`src/rtl/interpolator_scheduler.sv`:
```
// Sequences one silencer-interpolator burst per trigger: source-memory addressing aligned to
// the interpolator's transducer counter, DIN_VALID issue, DOUT_VALID checking and a one-deep trigger queue.
module interpolator_scheduler #(
  parameter int unsigned DEPTH               = 249,
  parameter int unsigned SRC_LATENCY         = 1,
  parameter logic [15:0] DEFAULT_UPDATE_RATE = 16'd256,
  parameter int unsigned WATCHDOG            = 16
) (
  input  logic        CLK,
  input  logic        RST_N,
  input  logic        TRIG,
  input  logic        ENABLE,
  input  logic        SETTING_VALID,
  input  logic [15:0] UPDATE_RATE_IN,
  output logic [15:0] UPDATE_RATE,
  output logic [7:0]  SRC_ADDR,
  output logic        SRC_EN,
  output logic        DIN_VALID,
  input  logic        DOUT_VALID_IN,
  output logic        BUSY,
  output logic        DONE,
  output logic        OVERRUN,
  output logic        ERR,
  input  logic        FLAG_CLR
);

  // Timer reads 0 in the ISSUE cycle; expiry at this offset raises ERR one cycle later.
  localparam int unsigned TMO = DEPTH + 1 + WATCHDOG;
  localparam int unsigned TW  = $clog2(TMO + 1);

  localparam logic [7:0]    LAST_ADDR = 8'(DEPTH);
  localparam logic [7:0]    LAST_PRE  = 8'(SRC_LATENCY - 1);
  localparam logic [8:0]    NOM_LEN   = 9'(DEPTH);
  localparam logic [TW-1:0] TMO_T     = TW'(TMO);

  typedef enum logic [2:0] {IDLE, PREFETCH, ISSUE, STREAM, DRAIN} state_t;

  state_t        state, state_nx;
  logic [7:0]    addr;
  logic [8:0]    vcount;
  logic [TW-1:0] timer;
  logic [15:0]   shadow;
  logic          dout_q;
  logic          pending, pending_nx;
  logic          start, fall;
  logic          done_set, err_set, ovr_set;
  logic          addressing, addressing_nx, tracking;

  always_comb begin
    state_nx      = state;
    pending_nx    = pending;
    start         = 1'b0;
    done_set      = 1'b0;
    err_set       = 1'b0;
    ovr_set       = 1'b0;
    fall          = dout_q & ~DOUT_VALID_IN;

    case (state)
      IDLE: begin
        if (ENABLE && (TRIG || pending)) begin
          start    = 1'b1;
          state_nx = PREFETCH;
        end
      end
      PREFETCH: begin
        if (addr == LAST_PRE) state_nx = ISSUE;
      end
      ISSUE: begin
        state_nx = (addr == LAST_ADDR) ? DRAIN : STREAM;
      end
      STREAM: begin
        if (addr == LAST_ADDR) state_nx = DRAIN;
      end
      DRAIN: begin
        if (fall) begin
          state_nx = IDLE;
          if (vcount == NOM_LEN) done_set = 1'b1;
          else                   err_set  = 1'b1;
        end else if (timer == TMO_T) begin
          state_nx = IDLE;
          err_set  = 1'b1;
        end
      end
      default: state_nx = IDLE;
    endcase

    // A start from pending does not swallow a same-cycle TRIG: it re-arms pending.
    if (start && pending) begin
      pending_nx = TRIG;
    end else if (start) begin
      pending_nx = 1'b0;
    end else if (TRIG && ENABLE) begin
      pending_nx = 1'b1;
      ovr_set    = pending;
    end

    addressing    = (state == PREFETCH) || (state == ISSUE) || (state == STREAM);
    addressing_nx = (state_nx == PREFETCH) || (state_nx == ISSUE) || (state_nx == STREAM);
    tracking      = (state == ISSUE) || (state == STREAM) || (state == DRAIN);
  end

  always_ff @(posedge CLK) begin
    if (!RST_N) begin
      state       <= IDLE;
      pending     <= 1'b0;
      addr        <= '0;
      vcount      <= '0;
      timer       <= '0;
      dout_q      <= 1'b0;
      DONE        <= 1'b0;
      ERR         <= 1'b0;
      OVERRUN     <= 1'b0;
      shadow      <= DEFAULT_UPDATE_RATE;
      UPDATE_RATE <= DEFAULT_UPDATE_RATE;
    end else begin
      state   <= state_nx;
      pending <= pending_nx;
      DONE    <= done_set;
      ERR     <= err_set | (ERR & ~FLAG_CLR);
      OVERRUN <= ovr_set | (OVERRUN & ~FLAG_CLR);

      if (SETTING_VALID) shadow <= UPDATE_RATE_IN;
      if (state == PREFETCH && state_nx == ISSUE) UPDATE_RATE <= shadow;

      if (!addressing_nx)  addr <= '0;
      else if (addressing) addr <= addr + 8'd1;

      // DOUT_VALID starts returning before addressing ends, so counting spans ISSUE..DRAIN.
      if (tracking) begin
        dout_q <= DOUT_VALID_IN;
        if (DOUT_VALID_IN && vcount != '1) vcount <= vcount + 9'd1;
        if (timer != '1) timer <= timer + 1'b1;
      end else begin
        dout_q <= 1'b0;
        vcount <= '0;
        timer  <= '0;
      end
    end
  end

  assign SRC_ADDR  = addr;
  assign SRC_EN    = addressing;
  assign DIN_VALID = (state == ISSUE);
  assign BUSY      = (state != IDLE);

endmodule

```
`config.mk`:
```
export PLATFORM = asap7
export DESIGN_NAME = interpolator_scheduler
export DESIGN_NICKNAME = d
export VERILOG_FILES = /design/src/rtl/interpolator_scheduler.sv
export SDC_FILE = /design/constraint.sdc
export NUM_CORES = 1
export LEC_CHECK = 0
export ABC_AREA = 1
export BUFFER_PORTS_ARGS = -buffer_cell BUFx3_ASAP7_75t_R
export CAP_MARGIN = 20
export CORE_UTILIZATION = 40
export CORNER = WC
export CTS_CLUSTER_SIZE = 20
export DETAILED_ROUTE_END_ITERATION = 6
export GPL_ROUTABILITY_DRIVEN = 0
export GPL_TIMING_DRIVEN = 0
export HOLD_SLACK_MARGIN = 5.0
export SYNTH_ARGS = -nofsm -noshare
export SYNTH_HDL_FRONTEND = slang
export SYNTH_SLANG_ARGS = --single-unit
```
`constraint.sdc`:
```
# times in ps, capacitances in fF
create_clock -name CLK -period 380 [get_ports CLK]
set_input_delay 76 -clock CLK [delete_from_list [all_inputs] [get_ports CLK]]
set_output_delay 76 -clock CLK [all_outputs]
set_load 2 [all_outputs]
```
==> flow_summary.yaml, run 1 <==
status:
  status: "complete, no violations"
drt:
  num_vias: 3266
  wire_per_inst_um: 1.526
  routed_wl_um: 844
  via_per_inst: 5.906
  wl_m3_um: 381
  drc: 0
  dr.pass1.iters: 2
  ant_nets: 0
  wl_m2_um: 381
  drt_iter0_markers: 50
  m4_length_um: 47
worst_setup_path:
  arrival_ps: 297
  worstPathMaxFanout: 4
  worstReg2RegEnd: "SRC_ADDR[0]"
  r2r_cells: 8
  worstSetupEndpoint: "DIN_VALID"
  crit_top_cell: "BUFx3"
  crit_cells: 4
  r2r_start: "state[1]"
  path_cells: "BUFx3, INVx2, AND3x1, BUFx3"
  slowest_delay_ps: 85
  slowest_stage: "DFFHQNx1"
  cp-start-kind: "register"
  crit_path_start: "state[1]"
  critPathCaptureType: "output pin"
  crit_required_ps: 304
  worstSetupPathType: "register to output pin"
  reg2reg_slack_ps: 19
  path_buf_inv: 3
  worst_path_dominant_cell_family: "flip-flops"
floorplan:
  rows: 40
  die_y_um: 13.11
  die_w_um: 13.11
  die_area_um2: 171.9
  coreArea_um2: 119.6
  io_pins: 53
  initial_utilization: 0.4132
clocking:
  cts_hold_buf: 0
  cts.clk_slew.worst_paths_ps: 35
  clock_sinks: 66
  clock_latency_ps: 91
  cts-root-buf: "BUFx4"
  htree_levels: 3
  tritoncts: "done"
  numCtsBuffers: 9
  clockBufferDepth: 2
sta:
  fin_crit_sh: 0.9820
  timing.setup.tns_ps: 0
  setup_viol: 0
  fmax_mhz: 2680
  min_period_ps: 373.2
  clock_skew_ps: 5.876
  worst_pin_slew_ps: 162.9
  grt_setup_unrepaired: "true"
  setup_ws_ps: 6.849
  slew_viol_final: 0
  slew_headroom: 0.4908
  finalHoldViolations: 0
logic_synthesis:
  ys_types: 27
  syn_inst: 392
  synthAdderAreaFrac: 0.002656
  synth_comb_area_leader: "simple AND/OR/NAND/NOR gates"
  syn-num-nets: 415
  ys_ff_latch: 66
  syn_area_um2: 49.40
  yosys.area_share.simple: 0.2577
  synth_common_cells: "INVx1, DFFHQNx1, NOR2x1"
  synth_xor_area_frac: 0.03571
  synth_compound_area_frac: 0.2217
  yosysTopAreaCellShare: 0.3896
  yosys.area.top_type: "DFFHQNx1"
  async_flop_share: 0
  avgSynthCellArea_um2: 0.1260
  synthTopCellsByArea: "DFFHQNx1, AOI21x1, NOR2x1"
  yosysWarnings: 1
  seq_area_frac_synth: 0.3896
  yosysMostFrequentCell: "INVx1"
  synthFlopType: "DFFHQNx1"
power_and_ir_drop:
  ir_drop_mv: 4.667
  cellPowerDensity_nw_per_um2: 6197
  p_leak_nw: 762.6
layout:
  syn_to_final_growth_pct: 21.02
  fillers: 637
  regArea_um2: 19.25
  antenna_cells: 0
  final_nets: 491
  multi_input_area_um2: 25.98
  drive_above_1_share: 0.3848
job:
  cap_violations: 0
place:
  port_buffers: 50
  dp_hpwl_um: 626.8
  dp_slack_ps: -14.56
global_routing:
  grt_pass1_vias: 3115
  grt_first_pass_wirelength_um: 1421
  grtUsageTotal: 0.06320
  grt_max_degree: 12
  grt.overflow.total: 0
hold_path:
  hp-class: "primary input to register"
-- cells in the final DEF (no fill, tap or decap), drive strengths merged --
master  instances
NAND3          10
OR3             3
DFFHQN         66
OAI21          28
AND3            9
XOR2           10
NOR3            4
AOI211          1
AND4            2
NOR2           43
NAND2          29
INV            76
AO21            3
OA21           31
MAJ             1
AOI21          35
XNOR2           1
BUF            91
OR4             1
AND2           24
OR2             5
-- flip-flops by register name, summed over array words and instances (netlist names), 3 cells and up --
signal and flops:
UPDATE_RATE 16, vcount 9, timer 9, SRC_ADDR 8, state 3, shadow 16
-- worst min path at each step --
stage	startpoint	endpoint	slack, ps	depth (start not counted)
after global routing	UPDATE_RATE_IN[12]	shadow[12]	6	2
after floorplan	vcount[8]	vcount[8]	77	1
after detailed placement	vcount[8]	vcount[8]	80	1
final	UPDATE_RATE_IN[10]	shadow[10]	15	2
after global placement	vcount[8]	vcount[8]	79	1
after CTS	UPDATE_RATE_IN[9]	shadow[9]	12	2
-- power by group --
group,internal [mW],leakage (nW),switching (mW)
Sequential,0.175,175,0.00456
Combinational,0.0431,562,0.0409
Clock,0.0478,24.8,0.0581
Total,0.266,763,0.104
-- layer usage --
| metal | vias to the layer above | GRT usage | part of all wire |
|---|---|---|---|
| M3 | 114 | 0.1130 | 0.45 |
| M6 | 0 | 0 | 0 |
| M7 | - | 0 | 0 |
| M5 | 0 | 0.02516 | 0.039 |
| M2 | 1739 | 0.1496 | 0.45 |
| M1 | 1374 | - | - |
| M4 | 39 | 0.02350 | 0.056 |
-- layout make-up --
type,instances,share of cell area
plain buffers,14,0.02463
clock inverters,4,0.004878
clock buffers,12,0.02122
well taps,80,0.03902
multi-input cells,240,0.4346
flip-flops and latches,66,0.3220
inverters,72,0.05439
repair buffers,65,0.09927
-- metrics by stage --
| step | cells | hold slack [ps] | area (µm²) | utilization | power, mW |
|---|---|---|---|---|---|
| floorplan | 392 | 76.60 | 49.40 | - | 0.2423 |
| global placement | 522 | 79.02 | 56.10 | 0.4693 | 0.2620 |
| detailed placement | 522 | 80.14 | 56.10 | 0.4693 | 0.2623 |
| CTS | 546 | 11.98 | 58.67 | 0.4907 | 0.3702 |
| global route | 553 | 6.318 | 59.78 | 0.5000 | 0.3832 |
| finish | 553 | 14.62 | 59.78 | 0.5000 | 0.3704 |
-- logic make-up (layout without fill, tap and decap cells) --
logic type	after synthesis	count (layout)
AOI/OAI and AO/OA	98	98
xor gates and xnor gates	11	11
buffers and inverters	86	167
and+or+nand+nor	130	130
adders and majority gates	1	1
DFF	66	66
-- worst register-to-register path: stages, from the launching register on --
cell      delay, ps
DFFHQNx1         85
BUFx3            42
AOI21x1          24
BUFx6f           30
BUFx6f           25
BUFx2            38
INVx1            33
NAND2x1          25
AND3x1           40
-- timing repair --
item,in CTS,in global routing
pin swaps,2,1
resized for setup,4,10
setup buffers,8,7
endpoints found under the hold margin,0,0
endpoints found under the setup margin,18,34
(Power assumes the default switching activity.)
==> run 2: changes to the inputs <==
- clock period: 380 -> 315 ps (I/O delays scaled with it)
==> flow_summary.yaml, run 2 (synthesis gave the netlist of run 1 again) <==
worst_setup_path:
  cp-start-kind: "register"
  worstSetupPathType: "register to output pin"
  worst_path_dominant_cell_family: "flip-flops"
  arrival_ps: 305
  worstReg2RegEnd: "UPDATE_RATE[6]"
  worstPathMaxFanout: 4
  path_buf_inv: 3
  r2r_cells: 7
  slowest_delay_ps: 96
  critPathCaptureType: "output pin"
  slowest_stage: "DFFHQNx1"
  crit_required_ps: 252
  r2r_start: "SRC_ADDR[3]"
  reg2reg_slack_ps: -43
  path_cells: "BUFx6f, INVx3, AND3x1, BUFx3"
layout:
  syn_to_final_growth_pct: 37.87
  mostFrequentLayoutCells: "DFFHQNx1, BUFx2, INVx1, BUFx3, NOR2x1"
  finish.instance_area_um2: 68.10
  final_util: 0.5696
  antenna_cells: 0
  multi_input_area_um2: 27.24
  final_common_cell: "DFFHQNx1"
  regArea_um2: 19.25
  largestRegisters: "UPDATE_RATE x16, shadow x16"
  drive_above_1_share: 0.4824
  final_nets: 557
  fillers: 638
clocking:
  clockBufferDepth: 2
  htree_levels: 3
  tritoncts: "done"
  numCtsBuffers: 9
  cts-root-buf: "BUFx4"
  cts.clk_slew.worst_paths_ps: 35
  clock_sinks: 66
  clock_latency_ps: 91
global_routing:
  grt_pass1_vias: 3433
  grt.overflow.total: 0
  grt_first_pass_wirelength_um: 1566
  grt_max_degree: 12
  grtUsageTotal: 0.06953
drt:
  num_vias: 3514
  ant_nets: 0
  via_per_inst: 5.677
  drt_iter0_markers: 23
  routed_wl_um: 933
  dr.pass1.iters: 3
  drc: 0
  wire_per_inst_um: 1.507
hold_path:
  whs_path_depth: 3
  hp-class: "primary input to register"
  hp-start: "UPDATE_RATE_IN[8]"
  min_to: "shadow[8]"
power_and_ir_drop:
  p_leak_nw: 968.0
  cellPowerDensity_nw_per_um2: 7765
  ir_drop_mv: 4.811
floorplan:
  rows: 40
  die_area_um2: 171.9
  io_pins: 53
  die_y_um: 13.11
  initial_utilization: 0.4132
  coreArea_um2: 119.6
  die_w_um: 13.11
sta:
  min_period_ps: 368.3
  holdWs_ps: 24.07
  setup_viol: 50
  slew_headroom: 0.5077
  worst_pin_slew_ps: 157.5
  setup_ws_ps: -53.28
  finalHoldViolations: 0
  grt_setup_unrepaired: "true"
  clock_skew_ps: 5.664
  fmax_mhz: 2715
  slew_viol_final: 0
  fin_crit_sh: 1.169
job:
  cap_violations: 0
status:
  violations: "setup timing"
  status: "finished with violations"
place:
  dp_hpwl_um: 635.1
  port_buffers: 50
  dp_slack_ps: -76.77
  placed_area_um2: 57.02
-- run 2: stage by stage --
stage / TNS (ps) / std cells / power [mW]
2_1_floorplan: -538.5 / 392 / 0.2973
3_3_place_gp: -1477 / 522 / 0.3211
3_5_place_dp: -1507 / 522 / 0.3214
4_1_cts: -1519 / 609 / 0.5304
5_1_grt: -2180 / 619 / 0.5451
6_report: -1580 / 619 / 0.5288
-- run 2: routing by layer --
layer  track usage  routed length, µm  up-vias
M7               0                  0        -
M3          0.1291                434      123
M6               0                  0        0
M1               -                  -     1506
M2          0.1610                406     1836
M5         0.03145                 42        0
M4         0.02011                 49       49
-- run 2: worst max path at each step --
stage | startpoint | end | slack (ps) | cells after the start
finish | state[1] | DIN_VALID | -53 | 4
global route | state[1] | DIN_VALID | -66 | 4
CTS | state[1] | DIN_VALID | -55 | 4
detailed placement | vcount[1] | vcount[3] | -77 | 6
global placement | vcount[0] | vcount[6] | -76 | 6
floorplan | vcount[0] | vcount[3] | -45 | 6
-- run 2: where the power goes --
group          total (mW)  switching (mW)  internal (mW)
registers           0.218         0.00625          0.211
clock network       0.185          0.0720          0.113
logic               0.127          0.0547         0.0711
-- run 2: layout make-up --
cell class | instances | area share
Buffer | 13 | 0.02291
Clock buffer | 15 | 0.03383
Clock inverter | 1 | 0.001070
Inverter | 72 | 0.04988
Multi-Input combinational cell | 240 | 0.3999
Sequential cell | 66 | 0.2826
Tap cell | 80 | 0.03425
Timing Repair Buffer | 132 | 0.1756
-- run 2: timing repair --
action	4_1_cts	5_1_grt
hold buffers	17	0
pin swaps	7	8
gates resized for setup	48	9
setup buffers	51	11
endpoints found under the hold margin	17	0
gates cloned	3	1
setup endpoints to repair	54	59
-- run 2: worst reg2reg max path, delay by kind of cell, from the launching register on --
family                 cells  stage delay [ps]
flip-flops                 1               92
AND/OR/NAND/NOR            4              140
buffers and inverters      3              106
==> run 3: changes to the inputs <==
- PLACE_DENSITY: unset -> 0.73
==> flow_summary.yaml, run 3 (synthesis gave the netlist of run 1 again) <==
clocking:
  cts-root-buf: "BUFx4"
  htree_levels: 3
  cts.clk_slew.worst_paths_ps: 39
  clock_sinks: 66
  clock_latency_ps: 94
  tritoncts: "done"
  clockBufferDepth: 2
  numCtsBuffers: 9
worst_setup_path:
  worstPathMaxFanout: 4
  r2r_cells: 6
  reg2reg_slack_ps: -39
  slowest_delay_ps: 98
  crit_required_ps: 252
  r2r_start: "state[2]"
  worstSetupPathType: "register to output pin"
  worstReg2RegEnd: "UPDATE_RATE[8]"
  cp-start-kind: "register"
  critPathCaptureType: "output pin"
  arrival_ps: 309
  slowest_stage: "DFFHQNx1"
  path_cells: "BUFx6f, INVx3, AND3x1, BUFx3"
global_routing:
  grt_first_pass_wirelength_um: 1591
  grt_pass1_vias: 3418
  grtUsageTotal: 0.07006
  grt.overflow.total: 0
  grt_max_degree: 13
sta:
  fin_crit_sh: 1.181
  fmax_mhz: 2689
  slew_headroom: 0.5098
  min_period_ps: 371.9
  clock_skew_ps: 6.659
  setup_viol: 50
  finalHoldViolations: 0
  worst_pin_slew_ps: 156.9
  setup_ws_ps: -56.91
  grt_setup_unrepaired: "true"
  slew_viol_final: 0
drt:
  wire_per_inst_um: 1.557
  dr.pass1.iters: 3
  num_vias: 3561
  routed_wl_um: 950
  drt_iter0_markers: 30
  drc: 0
  via_per_inst: 5.838
  ant_nets: 0
hold_path:
  whs_path_depth: 3
  hp-class: "primary input to register"
  hp-start: "UPDATE_RATE_IN[15]"
  min_to: "shadow[15]"
floorplan:
  initial_utilization: 0.4132
  rows: 40
  die_area_um2: 171.9
  coreArea_um2: 119.6
  die_w_um: 13.11
  die_y_um: 13.11
  io_pins: 53
layout:
  final_common_cell: "DFFHQNx1"
  fillers: 562
  mostFrequentLayoutCells: "DFFHQNx1, INVx1, BUFx2, BUFx3, NOR2x1"
  syn_to_final_growth_pct: 36.25
  final_nets: 548
  largestRegisters: "UPDATE_RATE x16, shadow x16"
  drive_above_1_share: 0.4830
  final_util: 0.5629
  antenna_cells: 0
power_and_ir_drop:
  p_seq_frac: 0.385
  p_leak_nw: 956.5
  p_switching_mw: 0.1370
  cellPowerDensity_nw_per_um2: 8384
  ir_drop_mv: 5.719
  switching_share: 0.2428
  p_int_mw: 0.4263
  total_power_mw: 0.5642
  combPwrFrac: 0.204
  clkPwrFrac: 0.411
status:
  violations: "setup timing"
  status: "finished with violations"
place:
  port_buffers: 50
  dp_hpwl_um: 644.1
job:
  cap_violations: 0
## run 3: cell types whose count changed in the layout (fill, tap and decap cells not counted), moves of 3 or more
cell,before,now
AND2x4,13,3
BUFx2,64,57
AND2x2,11,21
INVx2,5,8
INVx1,62,58
## run 3: area by class of cell
class,instances,area (µm²),area share
buffer,13,1.443,0.02145
timing repair buffer,123,11.15,0.1657
clock buffer,15,2.945,0.04376
clock inverter,1,0.1021,0.001516
sequential,66,19.25,0.2860
multi-input combinational,240,26.61,0.3954
inverter,72,3.470,0.05156
tap,80,2.333,0.03466
## run 3: power by group through the flow
stage	Combinational (mW)	Sequential, mW	Clock (mW)
2_1_floorplan	0.0724	0.225	0
4_1_cts	0.116	0.217	0.232
3_3_place_gp	0.0947	0.226	0
3_5_place_dp	0.0952	0.226	0
5_1_grt	0.120	0.218	0.241
6_report	0.115	0.217	0.232
## run 3: through the flow
| stage | TNS [ps] | setup slack [ps] | area (µm²) | hold WS [ps] | cells |
|---|---|---|---|---|---|
| after floorplan | -538.5 | -44.52 | 50.32 | 73.95 | 392 |
| after global placement | -1370 | -71.11 | 57.02 | 78.65 | 522 |
| after detailed placement | -1492 | -73.63 | 57.02 | 79.47 | 522 |
| after CTS | -1318 | -57.24 | 66.46 | 23.47 | 600 |
| after global routing | -1988 | -70.63 | 67.30 | 18.42 | 610 |
| final | -1428 | -56.91 | 67.30 | 25.57 | 610 |
## run 3: repair_timing
action	CTS	global route
hold buffers	17	0
cloned	4	0
pin swaps	13	6
hold endpoints to repair	18	0
setup buffers	42	11
resized for setup	41	5
setup endpoints to repair	54	58
## run 3: worst max-delay path by stage
stage / from / to / slack (ps) / cells past startpoint
after floorplan: vcount[0] / vcount[3] / -45 / 6
after global placement: vcount[0] / vcount[6] / -71 / 6
after detailed placement: vcount[0] / vcount[3] / -74 / 6
after CTS: state[2] / BUSY / -57 / 3
after global routing: state[1] / DIN_VALID / -71 / 4
final: state[1] / DIN_VALID / -57 / 4
## run 3: routing by layer
| layer | routed length [µm] | vias to the layer above | track usage |
|---|---|---|---|
| M3 | 472 | 151 | 0.1393 |
| M6 | 0 | 0 | 0 |
| M4 | 59 | 37 | 0.02034 |
| M5 | 35 | 0 | 0.02959 |
| M1 | - | 1488 | - |
| M7 | 0 | - | 0 |
| M2 | 383 | 1885 | 0.1530 |
## run 3: critical path: cells and delay by family, from the launching register on
| kind | cells | cell delay (ps) |
|---|---|---|
| buffers and inverters | 3 | 81 |
| flip-flops | 1 | 98 |
| AND/OR/NAND/NOR | 1 | 37 |
